**src/rtl/axis_out_gearbox.sv**
```systemverilog
// -----------------------------------------------------------------------------
// axis_out_gearbox
//   Buffers wide PPU vectors in a small FIFO and serializes each vector into
//   RATIO = IN_W/OUT_W AXI-Stream beats. Supports packet framing by vector
//   count (tlast), selectable slice order, synchronous flush and a sticky
//   overflow flag for vectors offered while the FIFO is full.
//
// Ports
//   clk, rst          : rising-edge clock, asynchronous active-high reset
//   i_valid/i_ready   : vector input handshake (i_ready = FIFO not full)
//   i_data            : IN_W-bit input vector
//   cfg_pkt_len       : vectors per packet, 0 = never assert tlast
//   cfg_msb_first     : 1 = send top slice first (sampled per vector)
//   i_flush           : synchronous flush of FIFO, serializer and packet count
//   i_ovf_clr         : clears the sticky overflow flag
//   m_axis_*          : AXI-Stream master (tdata/tvalid/tready/tlast)
//   o_overflow        : sticky, a vector was dropped
//   o_fifo_count      : FIFO occupancy
//   o_busy            : FIFO non-empty or a beat is being presented
// -----------------------------------------------------------------------------
module axis_out_gearbox #(
    parameter int IN_W       = 128,  // multiple of OUT_W, IN_W/OUT_W a power of two >= 2
    parameter int OUT_W      = 64,
    parameter int FIFO_DEPTH = 4,    // power of two >= 2
    parameter int CNT_W      = 16
) (
    input  logic                        clk,
    input  logic                        rst,
    input  logic                        i_valid,
    output logic                        i_ready,
    input  logic [IN_W-1:0]             i_data,
    input  logic [CNT_W-1:0]            cfg_pkt_len,
    input  logic                        cfg_msb_first,
    input  logic                        i_flush,
    input  logic                        i_ovf_clr,
    output logic [OUT_W-1:0]            m_axis_tdata,
    output logic                        m_axis_tvalid,
    input  logic                        m_axis_tready,
    output logic                        m_axis_tlast,
    output logic                        o_overflow,
    output logic [$clog2(FIFO_DEPTH):0] o_fifo_count,
    output logic                        o_busy
);

    localparam int RATIO  = IN_W / OUT_W;
    localparam int BEAT_W = $clog2(RATIO);
    localparam int PTR_W  = $clog2(FIFO_DEPTH);
    localparam int FCNT_W = PTR_W + 1;

    typedef enum logic {S_IDLE, S_SEND} state_t;

    // ------------------------------------------------------------------ FIFO
    logic [IN_W-1:0]   r_mem [FIFO_DEPTH];
    logic [PTR_W-1:0]  r_wr_ptr, r_rd_ptr;
    logic [FCNT_W-1:0] r_count;
    logic              r_ready_en;   // low during reset and for one edge after
    logic              r_ovf;

    logic w_push, w_pop, w_fifo_nempty;

    assign w_fifo_nempty = (r_count != '0);
    // Full is judged on registered occupancy only, so a pop in the same cycle
    // never frees a slot for the incoming vector.
    assign i_ready = r_ready_en && (r_count != FCNT_W'(FIFO_DEPTH)) && !i_flush;
    assign w_push  = i_valid && i_ready;

    // NOTE: storage arrays carry no reset; pointers and count define validity,
    // and leaving the RAM unreset lets it map onto plain memory cells.
    always_ff @(posedge clk) begin
        if (w_push) begin
            r_mem[r_wr_ptr] <= i_data;
        end
    end

    // NOTE: every sequential block uses non-blocking assignments so all flops
    // sample the pre-edge values regardless of statement order.
    always_ff @(posedge clk or posedge rst) begin
        if (rst) begin
            r_wr_ptr   <= '0;
            r_rd_ptr   <= '0;
            r_count    <= '0;
            r_ready_en <= 1'b0;
            r_ovf      <= 1'b0;
        end else begin
            r_ready_en <= 1'b1;
            // A refused vector (full or flushing) sets the flag; set beats clear.
            if (i_valid && !i_ready) begin
                r_ovf <= 1'b1;
            end else if (i_ovf_clr) begin
                r_ovf <= 1'b0;
            end
            if (i_flush) begin
                r_wr_ptr <= '0;
                r_rd_ptr <= '0;
                r_count  <= '0;
            end else begin
                if (w_push) r_wr_ptr <= r_wr_ptr + 1'b1;
                if (w_pop)  r_rd_ptr <= r_rd_ptr + 1'b1;
                case ({w_push, w_pop})
                    2'b10:   r_count <= r_count + 1'b1;
                    2'b01:   r_count <= r_count - 1'b1;
                    default: r_count <= r_count;
                endcase
            end
        end
    end

    // ------------------------------------------------------------ serializer
    state_t            r_state, w_state_nxt;
    logic [BEAT_W-1:0] r_beat, w_beat_nxt;
    logic [IN_W-1:0]   r_shift;
    logic              r_msb;        // slice order latched for the vector in flight
    logic [CNT_W-1:0]  r_vec_cnt;    // completed vectors in the current packet

    logic              w_send, w_last_beat, w_vec_done, w_tlast;
    logic [BEAT_W-1:0] w_slice_idx;
    logic [OUT_W-1:0]  w_slices [RATIO];

    assign w_send      = (r_state == S_SEND);
    assign w_last_beat = (r_beat == BEAT_W'(RATIO - 1));
    // cfg_pkt_len is compared live; a count already past it only matches again
    // after wrapping through 2^CNT_W.
    assign w_tlast     = w_send && w_last_beat && (cfg_pkt_len != '0) &&
                         ((r_vec_cnt + 1'b1) == cfg_pkt_len);

    // NOTE: all combinational outputs get a default first so no path leaves a
    // value unassigned, which would otherwise infer a latch.
    always_comb begin
        w_state_nxt = r_state;
        w_beat_nxt  = r_beat;
        w_pop       = 1'b0;
        w_vec_done  = 1'b0;
        case (r_state)
            S_IDLE: begin
                if (w_fifo_nempty) begin
                    w_pop       = 1'b1;
                    w_beat_nxt  = '0;
                    w_state_nxt = S_SEND;
                end
            end
            S_SEND: begin
                if (m_axis_tready) begin
                    if (!w_last_beat) begin
                        w_beat_nxt = r_beat + 1'b1;
                    end else begin
                        w_vec_done = 1'b1;
                        // Chain straight into the next vector to avoid a bubble.
                        if (w_fifo_nempty) begin
                            w_pop      = 1'b1;
                            w_beat_nxt = '0;
                        end else begin
                            w_state_nxt = S_IDLE;
                        end
                    end
                end
            end
            default: w_state_nxt = S_IDLE;
        endcase
    end

    always_ff @(posedge clk or posedge rst) begin
        if (rst) begin
            r_state <= S_IDLE;
            r_beat  <= '0;
        end else if (i_flush) begin
            r_state <= S_IDLE;
            r_beat  <= '0;
        end else begin
            r_state <= w_state_nxt;
            r_beat  <= w_beat_nxt;
        end
    end

    always_ff @(posedge clk or posedge rst) begin
        if (rst) begin
            r_shift   <= '0;
            r_msb     <= 1'b0;
            r_vec_cnt <= '0;
        end else if (i_flush) begin
            r_vec_cnt <= '0;
        end else begin
            if (w_pop) begin
                r_shift <= r_mem[r_rd_ptr];
                r_msb   <= cfg_msb_first;
            end
            if (w_vec_done) begin
                r_vec_cnt <= w_tlast ? '0 : r_vec_cnt + 1'b1;
            end
        end
    end

    for (genvar g = 0; g < RATIO; g++) begin : g_slice
        assign w_slices[g] = r_shift[g*OUT_W +: OUT_W];
    end

    // With RATIO a power of two, RATIO-1-beat is the bitwise inverse of beat.
    assign w_slice_idx = r_msb ? ~r_beat : r_beat;

    // ---------------------------------------------------------------- outputs
    assign m_axis_tvalid = w_send;
    assign m_axis_tdata  = w_send ? w_slices[w_slice_idx] : '0;
    assign m_axis_tlast  = w_tlast;
    assign o_overflow    = r_ovf;
    assign o_fifo_count  = r_count;
    assign o_busy        = w_fifo_nempty || w_send;

endmodule

```
**config.mk**
```make
export PLATFORM = ihp-sg13g2
export DESIGN_NAME = axis_out_gearbox
export DESIGN_NICKNAME = d
export VERILOG_FILES = /design/src/rtl/axis_out_gearbox.sv
export SDC_FILE = /design/constraint.sdc
export NUM_CORES = 1
export LEC_CHECK = 0
export BUFFER_PORTS_ARGS = -buffer_cell sg13g2_buf_2
export CAP_MARGIN = 30
export CELL_PAD_IN_SITES_DETAIL_PLACEMENT = 0
export CELL_PAD_IN_SITES_GLOBAL_PLACEMENT = 1
export CORE_UTILIZATION = 53
export CTS_BUF_LIST = sg13g2_buf_2
export CTS_CLUSTER_DIAMETER = 200
export CTS_CLUSTER_SIZE = 6
export DETAILED_ROUTE_END_ITERATION = 8
export PLACE_DENSITY = 0.9
export SLEW_MARGIN = 20
export SYNTH_ARGS = -nofsm -noshare
export SYNTH_HDL_FRONTEND = slang
export SYNTH_SLANG_ARGS = --single-unit
```
**constraint.sdc**
```tcl
create_clock -name clk -period 3.9 [get_ports clk]
set_input_delay 0.39 -clock clk [delete_from_list [all_inputs] [get_ports clk]]
set_output_delay 0.39 -clock clk [all_outputs]
set_load 0.01 [all_outputs]
```
### Word-level counts from Yosys, hierarchy flattened

Memory sizes are Yosys's and may differ from the RTL's. A register that Yosys moved wholly into a read port is not among the register bits.
Index checks and enable logic that the tools add are counted.

* bits in registers: 28
* memory bits (writable): 512
* logic and storage cells: 78
* memories kept: 1

Memories
* r_mem: words 4, bits a word 128, read ports 1, clocked after Yosys merged registers in 1, wr ports 1, RTL line 53 `logic [IN_W-1:0] r_mem [FIFO_DEPTH];`

* add/subtract/negate cells: 6
* $lt $le $gt $ge: 1
* equality and inequality tests: 5
* multiplexer cells: 34
* bitwise logic cells: 4
* reduce and logical (&&, ||, !) cells: 18

Operators with widths (count)
* $mux W64: 4
* $mux W16: 3
* $mux W1: 18
* $add A16 B1 Y16 const B: 1
* $eq A16 B16 Y1: 1
* $reduce_bool A16 Y1: 1
* $mux W2: 4
* $reduce_bool A2 Y1: 4
* $logic_and A1 B1 Y1: 7
* $ne A3 B3 Y1 const B: 2
* $pmux W1 S2: 3
* $pmux W3 S2: 1
* $reduce_bool A3 Y1: 2
* $add A2 B1 Y2 const B: 2
* $add A3 B1 Y3 const B: 1
* $mux W3: 1
* $not A1 Y1: 3
* $sub A3 B1 Y3 const B: 1
* $eq A2 B1 Y1 const B: 1
* $eq A2 B2 Y1 const B: 1
* $ge A2 B2 Y1 const B: 1
* $logic_not A1 Y1: 2
* $not A1 Y2: 1
* $reduce_and A2 Y1: 1
* other kinds (2): 2

### Longest topological paths before layout

Gate-level depths: netlist of run 1.

* depth after elaboration: 8
* gate-level depth with buffers: 12
* gate-level depth less buffers: 7

### Worst setup path after synthesis of run 1

Ideal clock, no wire load.

* path type: register to output
* from: register r_vec_cnt[2]
* to: output m_axis_tlast
* arrival: 1.267 ns
* setup slack: 2.243 ns
* stages on the path, launching flop included: 9
* path buffers: 2
* cells stage by stage: dfrbpq_1 -> buf_16 -> nand4_1 -> buf_4 -> nor3_1 -> mux2_2 -> or4_1 -> nor4_1 -> and2_1

* word-level cells in the longest chain between the ends: 3

Ends and longest elaborated chain
* from (decl): RTL line 113 `logic [CNT_W-1:0] r_vec_cnt;`
* from (signal assigned): RTL line 187 `r_vec_cnt <= w_tlast ? '0 : r_vec_cnt + 1'b1;`
* $add A16 B1 Y16: RTL line 124 `((r_vec_cnt + 1'b1) == cfg_pkt_len);`
* $eq A16 B16 Y1: RTL line 124
* $logic_and A1 B1 Y1: RTL line 123 `assign w_tlast = w_send && w_last_beat && (cfg_pkt_len != '0) &&`
* to (decl): RTL line 39 `output logic m_axis_tlast,`

No other way between the ends.

### Final worst setup path of run 1

* from: register r_beat
* to: output m_axis_tdata[44]

* word-level cells in the longest chain between the ends: 7

Ends and longest elaborated chain
* from (decl): RTL line 110 `logic [BEAT_W-1:0] r_beat, w_beat_nxt;`
* from (signal assigned): RTL line 170 `r_beat <= w_beat_nxt;`
* $not A1 Y1: RTL line 197 `assign w_slice_idx = r_msb ? ~r_beat : r_beat;`
* $mux W1 *: RTL line 197
* $not A1 Y2 (not written as such) *: RTL line 201 `assign m_axis_tdata = w_send ? w_slices[w_slice_idx] : '0;`
* $mux W64 (not written as such) * (3 in a row): RTL line 201
* $mux W64 *: RTL line 201
* to (decl): RTL line 36 `output logic [OUT_W-1:0] m_axis_tdata,`

Every way passes the cells marked *; elsewhere a longest branch is shown, timed or not. The select of a mux whose other input is x is not followed.

==> metrics.md, run 1 <==
| Metric | Value |
|---|---|
| Status | `finished with violations` |
| Failing checks | `max-fanout violations` |
| Setup TNS | `0 ps` |
| Critical path type | `register to output port` |
| DR WL Metal3 | `48.4 mm` |
| Nets | `3,157` |
| Setup crit start | `r_beat` |
| Final hold violations | `0` |
| Tap cells | `0` |
| Hold WC Path Type | `input pin to asynchronous set/reset pin` |
| Combinational power share | `26.4%` |
| CP top delay family | `buffers and inverters` |
| PD cells | `315 nW/um2` |
| Routed wl Metal4 | `747 um` |
| Max incr delay on CP | `580 ps` |
| Initial core utilization | `53.6%` |
| Tcrit/Tclk final | `80.6%` |
| DRC | `0` |
| Gr ovfl total | `0` |
| Flop2flop setup slack | `1310 ps` |
| Final wirelength | `99.1 mm` |
| Footprint of the multi-input gates | `20,700 um2` |
| PortBufs | `222` |
| First-pass GRT wire length | `151 mm` |
| Synthesis Warnings | `1` |
| Pleak | `2920 nW` |
| Clock net sink count | `668` |
| Via count | `17.9k` |
| Switching power total | `0.00421 W` |
| # rows | `85` |
| Top FF cell, synth | `dfrbpq_1` |
| # diodes | `0` |
| CTS Buffer Depth | `3` |
| Post-Syn Instances | `1,950` |
| Largest net degree at the start of global routing | `17` |
| Synth-to-Final Area Change | `15.3%` |
| CP cell instances | `xnor2_1 > buf_2 > buf_2 > buf_2 > mux2_1 > and2_1 > buf_2` |
| Buffers and inverters on the worst path | `4` |
| CP Max Fanout | `8` |
| Die Width | `359 um` |
| CTS root buf | `buf_2` |
| Pins over their fanout limit | `1` |
| Worst R2R Start | `o_fifo_count[0]` |
| Final Skew | `23.4 ps` |
| Worst Setup End Kind | `output port` |
| Setup Buffers After CTS | `0` |
| Slew headroom | `64.0%` |
| Storage element area | `32,700 um2` |
| Overall die height | `359 um` |
| Post-route minimum period | `3140 ps` |
| Initial antenna violation count | `1` |
| Core outline area | `104,000 um2` |
| H-tree levels | `4` |
| Pre-antenna DRT Iters | `4` |
| Internal | `0.0160 W` |
| Fmax | `0.318 GHz` |
| Via-per-instance ratio | `5.97` |
| Share of layout cells above drive strength 1 | `12.9%` |
| Clock share of power | `10.7%` |
| Post-CTS resize count | `0` |
| DRT Metal2 WL | `50.0 mm` |
| Final setup fails | `0` |
| Arr. time, crit path | `2750 ps` |
| TritonCTS clock tree | `done` |
| Iter 0 DRT Violations | `591` |
| Hold Buf Count CTS | `134` |
| Final Cell Area | `64,200 um2` |
| Vias in the first global route | `20.3k` |
| Fill count | `4,763` |
| Synth Register Bits | `668` |
| Syn Area/Cell | `28.6 um2` |
| Peak supply drop | `4.76 mV` |
| Count of pins over their slew limit | `0` |
| Worst path slowest cell | `xnor2_1` |
| Die area | `129,000 um2` |
| Total number of cells along the worst setup path | `7` |
| CP required | `3510 ps` |
| Ports | `223` |
| Clock transition at path regs | `80 ps` |
| Unrepaired setup endpoints after global routing | `no` |
| CTS Buf Count | `129` |
| Number of routed nets with antenna violations | `0` |
| Gpl congestion | `0.514` |
| Placed cell count | `2,741` |
| Post-synth cell types | `41` |
| CP dominant cell by count | `buf_2` |
| Startpoint types | `register` |
| Synthesized area | `55,700 um2` |
| Slew @ Worst Pin | `904 ps` |
| Worst skew pair latency | `700 ps` |
| DP HPWL | `74.1 mm` |
| Switch share | `20.8%` |
| Average wire per standard cell | `33.0 um` |
| Placed cell areas | `60,800 um2` |
| Reg2Reg Depth | `7` |
| Fin util | `61.7%` |
| Seq/Total Area, Yosys | `58.8%` |
| Max-Cap Viols | `0` |
| Tot GR Track Use | `9.98%` |
| RR Endpoint | `r_mem[0][97]` |
| Seq pwr share | `62.9%` |
| Finished Layout Cells | `3,005` |
| Critical path endpoint | `m_axis_tdata[44]` |
-- routing by layer --
metal	global-route usage, %	vias up	part of all wire, %
Metal1	-	9395	-
Metal4	0.0262	2	0.75
Metal2	22.5	8411	50
Metal3	17.7	121	49
Metal5	0	-	0.014
-- synthesized netlist by cell type (7+ instances only) --
cell type    n  area [um2]
buf_2       20         181
xor2_1       7         102
buf_8       29         684
nor4_1      10         109
or4_1        9         131
nand2b_1    14         127
a21o_1      14         178
a21oi_1      8        72.6
nor2_1      12        87.1
inv_1        7        38.1
mux4_1     128        4880
and2_1      70         635
buf_1       55         399
mux2_1     711       12900
dfrbpq_1   668       32700
nor3_1      11        99.8
buf_4       52         755
a21oi_2     10         145
nand2_1     17         123
nand3_1     14         127
nand4_1      9        98.0
xnor2_1     11         160
nand3b_1    16         203
o21ai_1      9        81.6
-- how the worst min path moves through the flow --
stage | to | slack (ps) | cells after the start
floorplan | o_overflow | 290 | 2
global placement | o_overflow | 300 | 2
detailed placement | o_overflow | 290 | 2
CTS | r_vec_cnt[12] | 130 | 6
global route | r_vec_cnt[12] | 70 | 6
finish | r_shift[104] | 200 | 2
-- area by class of cell --
class                           instances  area share (%)
Multi-Input combinational cell       1111            32.2
Sequential cell                       668            51.0
Inverter                                9          0.0820
Tie cell                              513            5.80
Clock buffer                          129            1.82
Timing Repair Buffer                  574            9.07
Clock inverter                          1          0.0170
-- cells by family after synthesis --
group	Yosys count	synth area share, %
muxes	842	32.0
DFF	668	58.8
and+or+nand+nor	204	3.63
buffers and inverters	170	4.07
AOI/OAI and AO/OA	47	0.994
xor gates and xnor gates	18	0.469
other	1	0.0130
-- sequential cells by signal, indices dropped and copies added, names as in the netlist --
register and cells:
m_axis_tvalid 1, r_mem 512, r_ready_en 1, o_overflow 1, r_beat 1, r_vec_cnt 16, o_fifo_count 3, r_shift 128
r_msb 1, r_rd_ptr 2, r_wr_ptr 2
-- cells in the final DEF, fill, tap and decap left out, types with 4 or more instances in the layout --
cell type      netlist  routed
buf_2               20     361
a21o_1              14      14
a21oi_1              8       8
xor2_1               7       7
inv_1                7       7
mux4_1             128     128
nor4_1              10      10
dfrbpq_1           668     668
nor2b_1              4       4
nand2b_1            14      14
o21ai_1              9       9
and2_1              70      70
xnor2_1             11      11
dlygate4sd3_1        0     134
and4_1               4       4
nor2_1              12      12
nand3b_1            16      16
or4_1                9       9
mux2_1             711     711
nand3_1             14      14
nand4_1              9       9
nor3_1              11      11
buf_1               55     205
nand2_1             17      17
tiehi                1     513
a21oi_2             10      10
-- stage by stage --
step / total power (W) / setup WS [ps] / hold slack [ps]
detailed placement: 0.0182 / 1020 / 291
CTS: 0.0203 / 729 / 129
finish: 0.0202 / 756 / 200
global route: 0.0210 / 499 / 70.2
global placement: 0.0180 / 1050 / 296
floorplan: 0.0168 / 646 / 292
-- power groups by stage --
stage          Sequential, W  Combinational [W]  Clock [W]
2_1_floorplan         0.0126            0.00424          0
3_3_place_gp          0.0128            0.00518          0
3_5_place_dp          0.0129            0.00525          0
4_1_cts               0.0127            0.00538    0.00218
5_1_grt               0.0129            0.00573    0.00243
6_report              0.0127            0.00535    0.00217
Power figures use the tool's default switching activity.
==> run 2, diff against run 1 <==
==> constraint.sdc (replaced) <==
create_clock -name clk -period 3 [get_ports clk]
set_input_delay 0.3 -clock clk [delete_from_list [all_inputs] [get_ports clk]]
set_output_delay 0.3 -clock clk [all_outputs]
set_load 0.01 [all_outputs]
==> run 2 against run 1 <==
Against the previous run: the run still ends with max-fanout violations unresolved; cell count grew 0.83%; flip-flop and latch count is the same; clock skew grew 53 ps; sequential power grew 30%; die area is the same; clock-buffer cell count is the same; global-route usage shrank 0.081 points; routed wire length shrank 0.21%; critical path type unchanged; largest cell class unchanged.
==> metrics.md, run 2 (synthesis results as in run 1) <==
| Metric | Value |
|---|---|
| Status | `finished with violations (unchanged)` |
| Failing checks | `max-fanout violations (unchanged)` |
| Worst skew pair latency | `740 ps (was 700 ps)` |
| Pleak | `2900 nW (was 2920 nW)` |
| DRT Metal2 WL | `49.7 mm (was 50.0 mm)` |
| Top register by number of flip-flops | `r_mem (unchanged)` |
| Iter 0 DRT Violations | `612 (was 591)` |
| Tcrit/Tclk final | `88.6%` |
| H-tree levels | `4 (unchanged)` |
| Slew headroom | `65.6% (was 64.0%)` |
| PD cells | `408 nW/um2 (was 315 nW/um2)` |
| Most frequent cells in the layout | `mux2_1, dfrbpq_1, tiehi (unchanged)` |
| Tap cells | `0 (unchanged)` |
| Clock net sink count | `668 (unchanged)` |
| Peak supply drop | `8.33 mV (was 4.76 mV)` |
| RR Endpoint | `r_mem[1][18] (was r_mem[0][97])` |
| HP Start | `cfg_pkt_len[1]` |
| Tot GR Track Use | `9.89% (was 9.98%)` |
| Via-per-instance ratio | `5.91 (was 5.97)` |
| Synth-to-Final Area Change | `15.7% (was 15.3%)` |
| Final hold violations | `0 (unchanged)` |
| Most common cell after layout, fill and taps aside | `mux2_1 (unchanged)` |
| Startpoint types | `register (unchanged)` |
| Worst path slowest cell | `nand4_1 (was xnor2_1)` |
| First-pass GRT wire length | `150 mm (was 151 mm)` |
| Internal | `0.0208 W (was 0.0160 W)` |
| Clock transition at path regs | `80 ps (about the same)` |
| Flop2flop setup slack | `820 ps (was 1310 ps)` |
| Count of pins over their slew limit | `0 (unchanged)` |
| Core outline area | `104,000 um2 (unchanged)` |
| Max reg flops | `512 (unchanged)` |
| TritonCTS clock tree | `done (unchanged)` |
| Average wire per standard cell | `32.6 um (was 33.0 um)` |
| Pre-antenna DRT Iters | `4 (unchanged)` |
| Fin worst setup slack | `341 ps (was 756 ps)` |
| DR top layer | `Metal5 (unchanged)` |
| Critical path type | `register to output port (unchanged)` |
| Combinational power share | `26.6% (was 26.4%)` |
| Share of layout cells above drive strength 1 | `13.4% (was 12.9%)` |
| Seq pwr share | `62.8% (was 62.9%)` |
| Final wirelength | `98.9 mm (was 99.1 mm)` |
| Overall die height | `359 um (unchanged)` |
| Buffers and inverters on the worst path | `1 (was 4)` |
| Via count | `17.9k (about the same)` |
| Setup TNS | `0 ps (unchanged)` |
| Switching power total | `0.00547 W (was 0.00421 W)` |
| Clock share of power | `10.6% (was 10.7%)` |
| Slew @ Worst Pin | `863 ps (was 904 ps)` |
| Post-route minimum period | `2660 ps` |
| Worst R2R Start | `o_fifo_count[0] (unchanged)` |
| Max-Cap Viols | `0 (unchanged)` |
| CP top delay family | `simple AND/OR/NAND/NOR gates (was buffers and inverters)` |
| CTS root buf | `buf_2 (unchanged)` |
| Die Width | `359 um (unchanged)` |
| Unrepaired setup endpoints after global routing | `no (unchanged)` |
| Die area | `129,000 um2 (unchanged)` |
| Setup WS pre-CTS | `693 ps (was 1020 ps)` |
| DRC | `0 (unchanged)` |
| CP cell instances | `nand4_1 > nor3_1 > mux2_2 > or4_1 > nor4_1 > and2_1 > buf_2 (was xnor2_1 > buf_2 > buf_2 > buf_2 > mux2_1 > and2_1 > buf_2)` |
| Vias in the first global route | `20.3k (about the same)` |
| CTS Buf Count | `129 (unchanged)` |
| Max incr delay on CP | `380 ps (was 580 ps)` |
| Initial antenna violation count | `2 (was 1)` |
| Ports | `223 (unchanged)` |
| Gpl congestion | `0.521 (was 0.514)` |
| # diodes | `0 (unchanged)` |
| Fmax | `0.376 GHz` |
| Switch share | `20.8% (about the same)` |
| Largest net degree at the start of global routing | `17 (unchanged)` |
| Number of routed nets with antenna violations | `0 (unchanged)` |
| Final setup fails | `0 (unchanged)` |
| # rows | `85 (unchanged)` |
| Top Registers | `r_mem: 512 flops, r_shift: 128 flops, r_vec_cnt: 16 flops (unchanged)` |
| Hold WC Path Type | `input pin to register (was input pin to asynchronous set/reset pin)` |
| Arr. time, crit path | `2360 ps (was 2750 ps)` |
| Worst Setup End Kind | `output port (unchanged)` |
| PortBufs | `222 (unchanged)` |
| Setup Buffers After CTS | `0 (unchanged)` |
| Final Skew | `76.5 ps (was 23.4 ps)` |
| Pins over their fanout limit | `1 (unchanged)` |
| DP HPWL | `75.0 mm (was 74.1 mm)` |
| DR WL Metal3 | `48.6 mm (was 48.4 mm)` |
| Initial core utilization | `53.6% (unchanged)` |
| CTS Buffer Depth | `3 (unchanged)` |
| Hold depth | `6` |
| Gr ovfl total | `0 (unchanged)` |
| CP Max Fanout | `8 (unchanged)` |
| Fin util | `62.0% (was 61.7%)` |
| CP required | `2700 ps (was 3510 ps)` |
| Reg2Reg Depth | `7 (unchanged)` |
| Worst hold endpoint | `r_vec_cnt[12]` |
| Total number of cells along the worst setup path | `7 (unchanged)` |
| Routed wl Metal4 | `614 um (was 747 um)` |
| Nets | `3,182 (was 3,157)` |
==> run 2: cell types whose count changed in the layout (fill, tap and decap cells not counted) <==
cell | previous run | this run
buf_1 | 205 | 212
buf_2 | 361 | 373
buf_8 | 0 | 1
inv_1 | 7 | 6
dlygate4sd3_1 | 134 | 136
buf_4 | 3 | 6
inv_2 | 2 | 3
==> run 2: tightest hold or removal path, cell delays in order <==
cell and delay, ps:
buf_2 70, a21oi_1 60, nor4_1 70, and3_1 180, a21oi_2 60, a21o_1 60
==> run 2: layout make-up <==
type | instances | area (um2)
fillers | 4804 | 39500
flip-flops and latches | 668 | 32700
multi-input cells | 1111 | 20700
repair buffers | 599 | 6080
tie cells | 513 | 3720
clock buffers | 129 | 1170
inverters | 9 | 54.4
clock inverters | 1 | 10.9
==> run 2: how the worst max path moves through the flow <==
stage	slack (ps)	start	end
floorplan	1140	rst	m_axis_tvalid
global placement	760	i_flush	r_mem[1][60]
detailed placement	690	i_flush	r_mem[1][57]
CTS	300	r_vec_cnt[2]	m_axis_tlast
global route	5	r_vec_cnt[2]	m_axis_tlast
finish	340	r_vec_cnt[2]	m_axis_tlast
==> run 2: timing repair <==
action,CTS,global route
gates resized for setup,0,0
hold buffers,135,1
endpoints found under the hold margin,519,3
==> run 2: power by group through the flow <==
stage                     Sequential, W  Combinational [W]  Clock [W]
after floorplan                  0.0164            0.00552          0
after global routing             0.0167            0.00747    0.00314
after global placement           0.0167            0.00675          0
after detailed placement         0.0168            0.00686          0
after CTS                        0.0165            0.00702    0.00281
final                            0.0165            0.00699    0.00280
==> run 2: metal layers <==
| layer | vias up | GRT usage, % |
|---|---|---|
| Metal1 | 9442 | - |
| Metal2 | 8331 | 22.0 |
| Metal3 | 119 | 17.9 |
| Metal4 | 4 | 0 |
| Metal5 | - | 0 |
==> run 2: through the flow <==
| step | power [W] | cells | instance area (um2) | hold slack, ps |
|---|---|---|---|---|
| 5_1_grt | 0.0273 | 3030 | 64400 | 27.5 |
| 3_3_place_gp | 0.0234 | 2764 | 61000 | 294 |
| 3_5_place_dp | 0.0236 | 2764 | 61000 | 287 |
| 4_1_cts | 0.0264 | 3029 | 64400 | 41.0 |
| 2_1_floorplan | 0.0219 | 2462 | 59400 | 292 |
| 6_report | 0.0263 | 3030 | 64400 | 173 |
==> run 3, diff against run 2 <==
--- a/config.mk
+++ b/config.mk
@@ -14,6 +14,7 @@
 export CTS_CLUSTER_DIAMETER = 200
 export CTS_CLUSTER_SIZE = 6
 export DETAILED_ROUTE_END_ITERATION = 8
+export MAX_ROUTING_LAYER = Metal4
 export PLACE_DENSITY = 0.9
 export SLEW_MARGIN = 20
 export SYNTH_ARGS = -nofsm -noshare
==> run 3 against run 2 <==
Against the previous run: the flow still finishes with violations (max-fanout violations); worst setup slack improved by 170 ps; die area stayed put; via count grew 0.18%; final area barely moved; largest power group unchanged; sequential share of layout area about the same; critical path type unchanged; routed wire length barely moved; register-to-register slack about the same; critical path depth unchanged; fmax increased by 7.0%; clock-buffer cell count unchanged; global-route usage is 3.7 points higher; largest cell class unchanged.
==> metrics.md, run 3 (synthesis results as in run 1) <==
| Metric | Value |
|---|---|
| RR Endpoint | `r_mem[1][31] (was r_mem[1][18])` |
| HP Start | `cfg_pkt_len[1] (unchanged)` |
| Hold WC Path Type | `input pin to register (unchanged)` |
| CP Max Fanout | `8 (unchanged)` |
| Worst Setup End Kind | `output port (unchanged)` |
| Fin util | `62.0% (about the same)` |
| Via count | `17.9k (about the same)` |
| Peak supply drop | `8.35 mV (was 8.33 mV)` |
| Slew @ Worst Pin | `867 ps (was 863 ps)` |
| PortBufs | `222 (unchanged)` |
| Synth-to-Final Area Change | `15.8% (was 15.7%)` |
| Storage element area | `32,700 um2 (unchanged)` |
| Most common cell after layout, fill and taps aside | `mux2_1 (unchanged)` |
| # rows | `85 (unchanged)` |
| Clock net sink count | `668 (unchanged)` |
| CTS Buffer Depth | `3 (unchanged)` |
| Via-per-instance ratio | `5.91 (about the same)` |
| Setup TNS | `0 ps (unchanged)` |
| Status | `finished with violations (unchanged)` |
| Worst hold endpoint | `r_vec_cnt[12] (unchanged)` |
| Number of routed nets with antenna violations | `0 (unchanged)` |
| Final Skew | `59.4 ps (was 76.5 ps)` |
| Iter 0 DRT Violations | `671 (was 612)` |
| Gpl congestion | `0.651 (was 0.521)` |
| Nets | `3,186 (was 3,182)` |
| Most frequent cells in the layout | `mux2_1, dfrbpq_1, tiehi (unchanged)` |
| Post-CTS resize count | `0 (unchanged)` |
| Tot GR Track Use | `13.6% (was 9.89%)` |
| CTS Buf Count | `129 (unchanged)` |
| Die area | `129,000 um2 (unchanged)` |
| Initial antenna violation count | `2 (unchanged)` |
| Startpoint types | `register (unchanged)` |
| Core outline area | `104,000 um2 (unchanged)` |
| Overall die height | `359 um (unchanged)` |
| Max-Cap Viols | `0 (unchanged)` |
| H-tree levels | `4 (unchanged)` |
| Worst skew pair latency | `700 ps (was 740 ps)` |
| Post-route minimum period | `2490 ps (was 2660 ps)` |
| Count of pins over their slew limit | `0 (unchanged)` |
| Gr ovfl total | `0 (unchanged)` |
| Tcrit/Tclk final | `82.9% (was 88.6%)` |
| Failing checks | `max-fanout violations (unchanged)` |
| DP HPWL | `75.0 mm (unchanged)` |
| Ports | `223 (unchanged)` |
| Unrepaired setup endpoints after global routing | `no (unchanged)` |
| Top register by number of flip-flops | `r_mem (unchanged)` |
| Share of layout cells above drive strength 1 | `13.4% (about the same)` |
| Final setup fails | `0 (unchanged)` |
| Tap cells | `0 (unchanged)` |
| Setup WS pre-CTS | `693 ps (unchanged)` |
| Pre-antenna DRT Iters | `4 (unchanged)` |
| Flop2flop setup slack | `810 ps (was 820 ps)` |
| Vias in the first global route | `20.5k (was 20.3k)` |
| Clock transition at path regs | `90 ps (was 80 ps)` |
| Final wirelength | `98.9 mm (about the same)` |
| Fmax | `0.402 GHz (was 0.376 GHz)` |
| Max reg flops | `512 (unchanged)` |
| Die Width | `359 um (unchanged)` |
| Arr. time, crit path | `2190 ps (was 2360 ps)` |
| CTS root buf | `buf_2 (unchanged)` |
| TritonCTS clock tree | `done (unchanged)` |
| Pins over their fanout limit | `1 (unchanged)` |
| DRC | `0 (unchanged)` |
| Largest net degree at the start of global routing | `17 (unchanged)` |
| Footprint of the multi-input gates | `20,700 um2 (unchanged)` |
| Reg2Reg Depth | `7 (unchanged)` |
| First-pass GRT wire length | `150 mm (about the same)` |
| Critical path type | `register to output port (unchanged)` |
| Worst R2R Start | `o_fifo_count[0] (unchanged)` |
| Hold depth | `6 (unchanged)` |
| Average wire per standard cell | `32.6 um (about the same)` |
| CP required | `2700 ps (about the same)` |
| Slew headroom | `65.4% (was 65.6%)` |
| Final hold violations | `0 (unchanged)` |
| Fill count | `4,800 (was 4,804)` |
| PD cells | `408 nW/um2 (about the same)` |
| Pleak | `2890 nW (was 2900 nW)` |
| Initial core utilization | `53.6% (unchanged)` |
| Power Total | `0.0263 W (about the same)` |
| Fin worst setup slack | `514 ps (was 341 ps)` |
| Top Registers | `r_mem: 512 flops, r_shift: 128 flops, r_vec_cnt: 16 flops (unchanged)` |
run 3: changes by cell type in the layout (fill, tap and decap cells not counted):
cell       delta
buf_1         +3
antennanp     +2
buf_2         +1
run 3: routing by layer:
metal   share of wire (%)  vias to the layer above  wire [um]  GRT usage, %
Metal1                  -                     9454          -             -
Metal2                 50                     8320      49200          22.0
Metal4               0.99                        0        977             0
Metal5                  0                        -          0             -
Metal3                 49                      154      48700          17.9
run 3: final cells by class:
| type | count | area share, % |
|---|---|---|
| flip-flops and latches | 668 | 50.7 |
| multi-input cells | 1111 | 32.1 |
| repair buffers | 603 | 9.48 |
| tie cells | 513 | 5.77 |
| clock buffers | 129 | 1.81 |
| inverters | 9 | 0.0844 |
| clock inverters | 1 | 0.0169 |
| diodes | 2 | 0.0169 |
run 3: stage by stage:
step / hold slack [ps] / cells / instance area, um2
after floorplan: 292 / 2462 / 59400
after global placement: 294 / 2764 / 61000
after detailed placement: 287 / 2764 / 61000
after CTS: 41.0 / 3029 / 64400
after global routing: 25.9 / 3036 / 64500
final: 187 / 3036 / 64500
run 3: what timing repair did:
item,in CTS,in global routing
endpoints found under the hold margin,519,3
endpoints found under the setup margin,0,1
hold buffers,135,1
setup buffers,0,4
run 3: power breakdown:
part	switching (W)	internal (W)
sequential	0.000969	0.0156
combinational	0.00257	0.00442
clock	0.00194	0.000850
run 3: worst max-delay path by stage:
| stage | start | to | depth (start not counted) |
|---|---|---|---|
| 3_5_place_dp | i_flush | r_mem[1][57] | 8 |
| 5_1_grt | r_vec_cnt[1] | m_axis_tlast | 8 |
| 2_1_floorplan | rst | m_axis_tvalid | 1 |
| 6_report | r_beat | m_axis_tdata[49] | 7 |
| 3_3_place_gp | i_flush | r_mem[1][60] | 8 |
| 4_1_cts | r_vec_cnt[2] | m_axis_tlast | 7 |
run 3: worst max-delay path, cell delays in order, from the launching register on:
cell and delay (ps):
dfrbpq_1 270, xnor2_1 180, buf_4 200, buf_1 190, buf_1 270, mux2_1 220
and2_1 90, buf_2 90
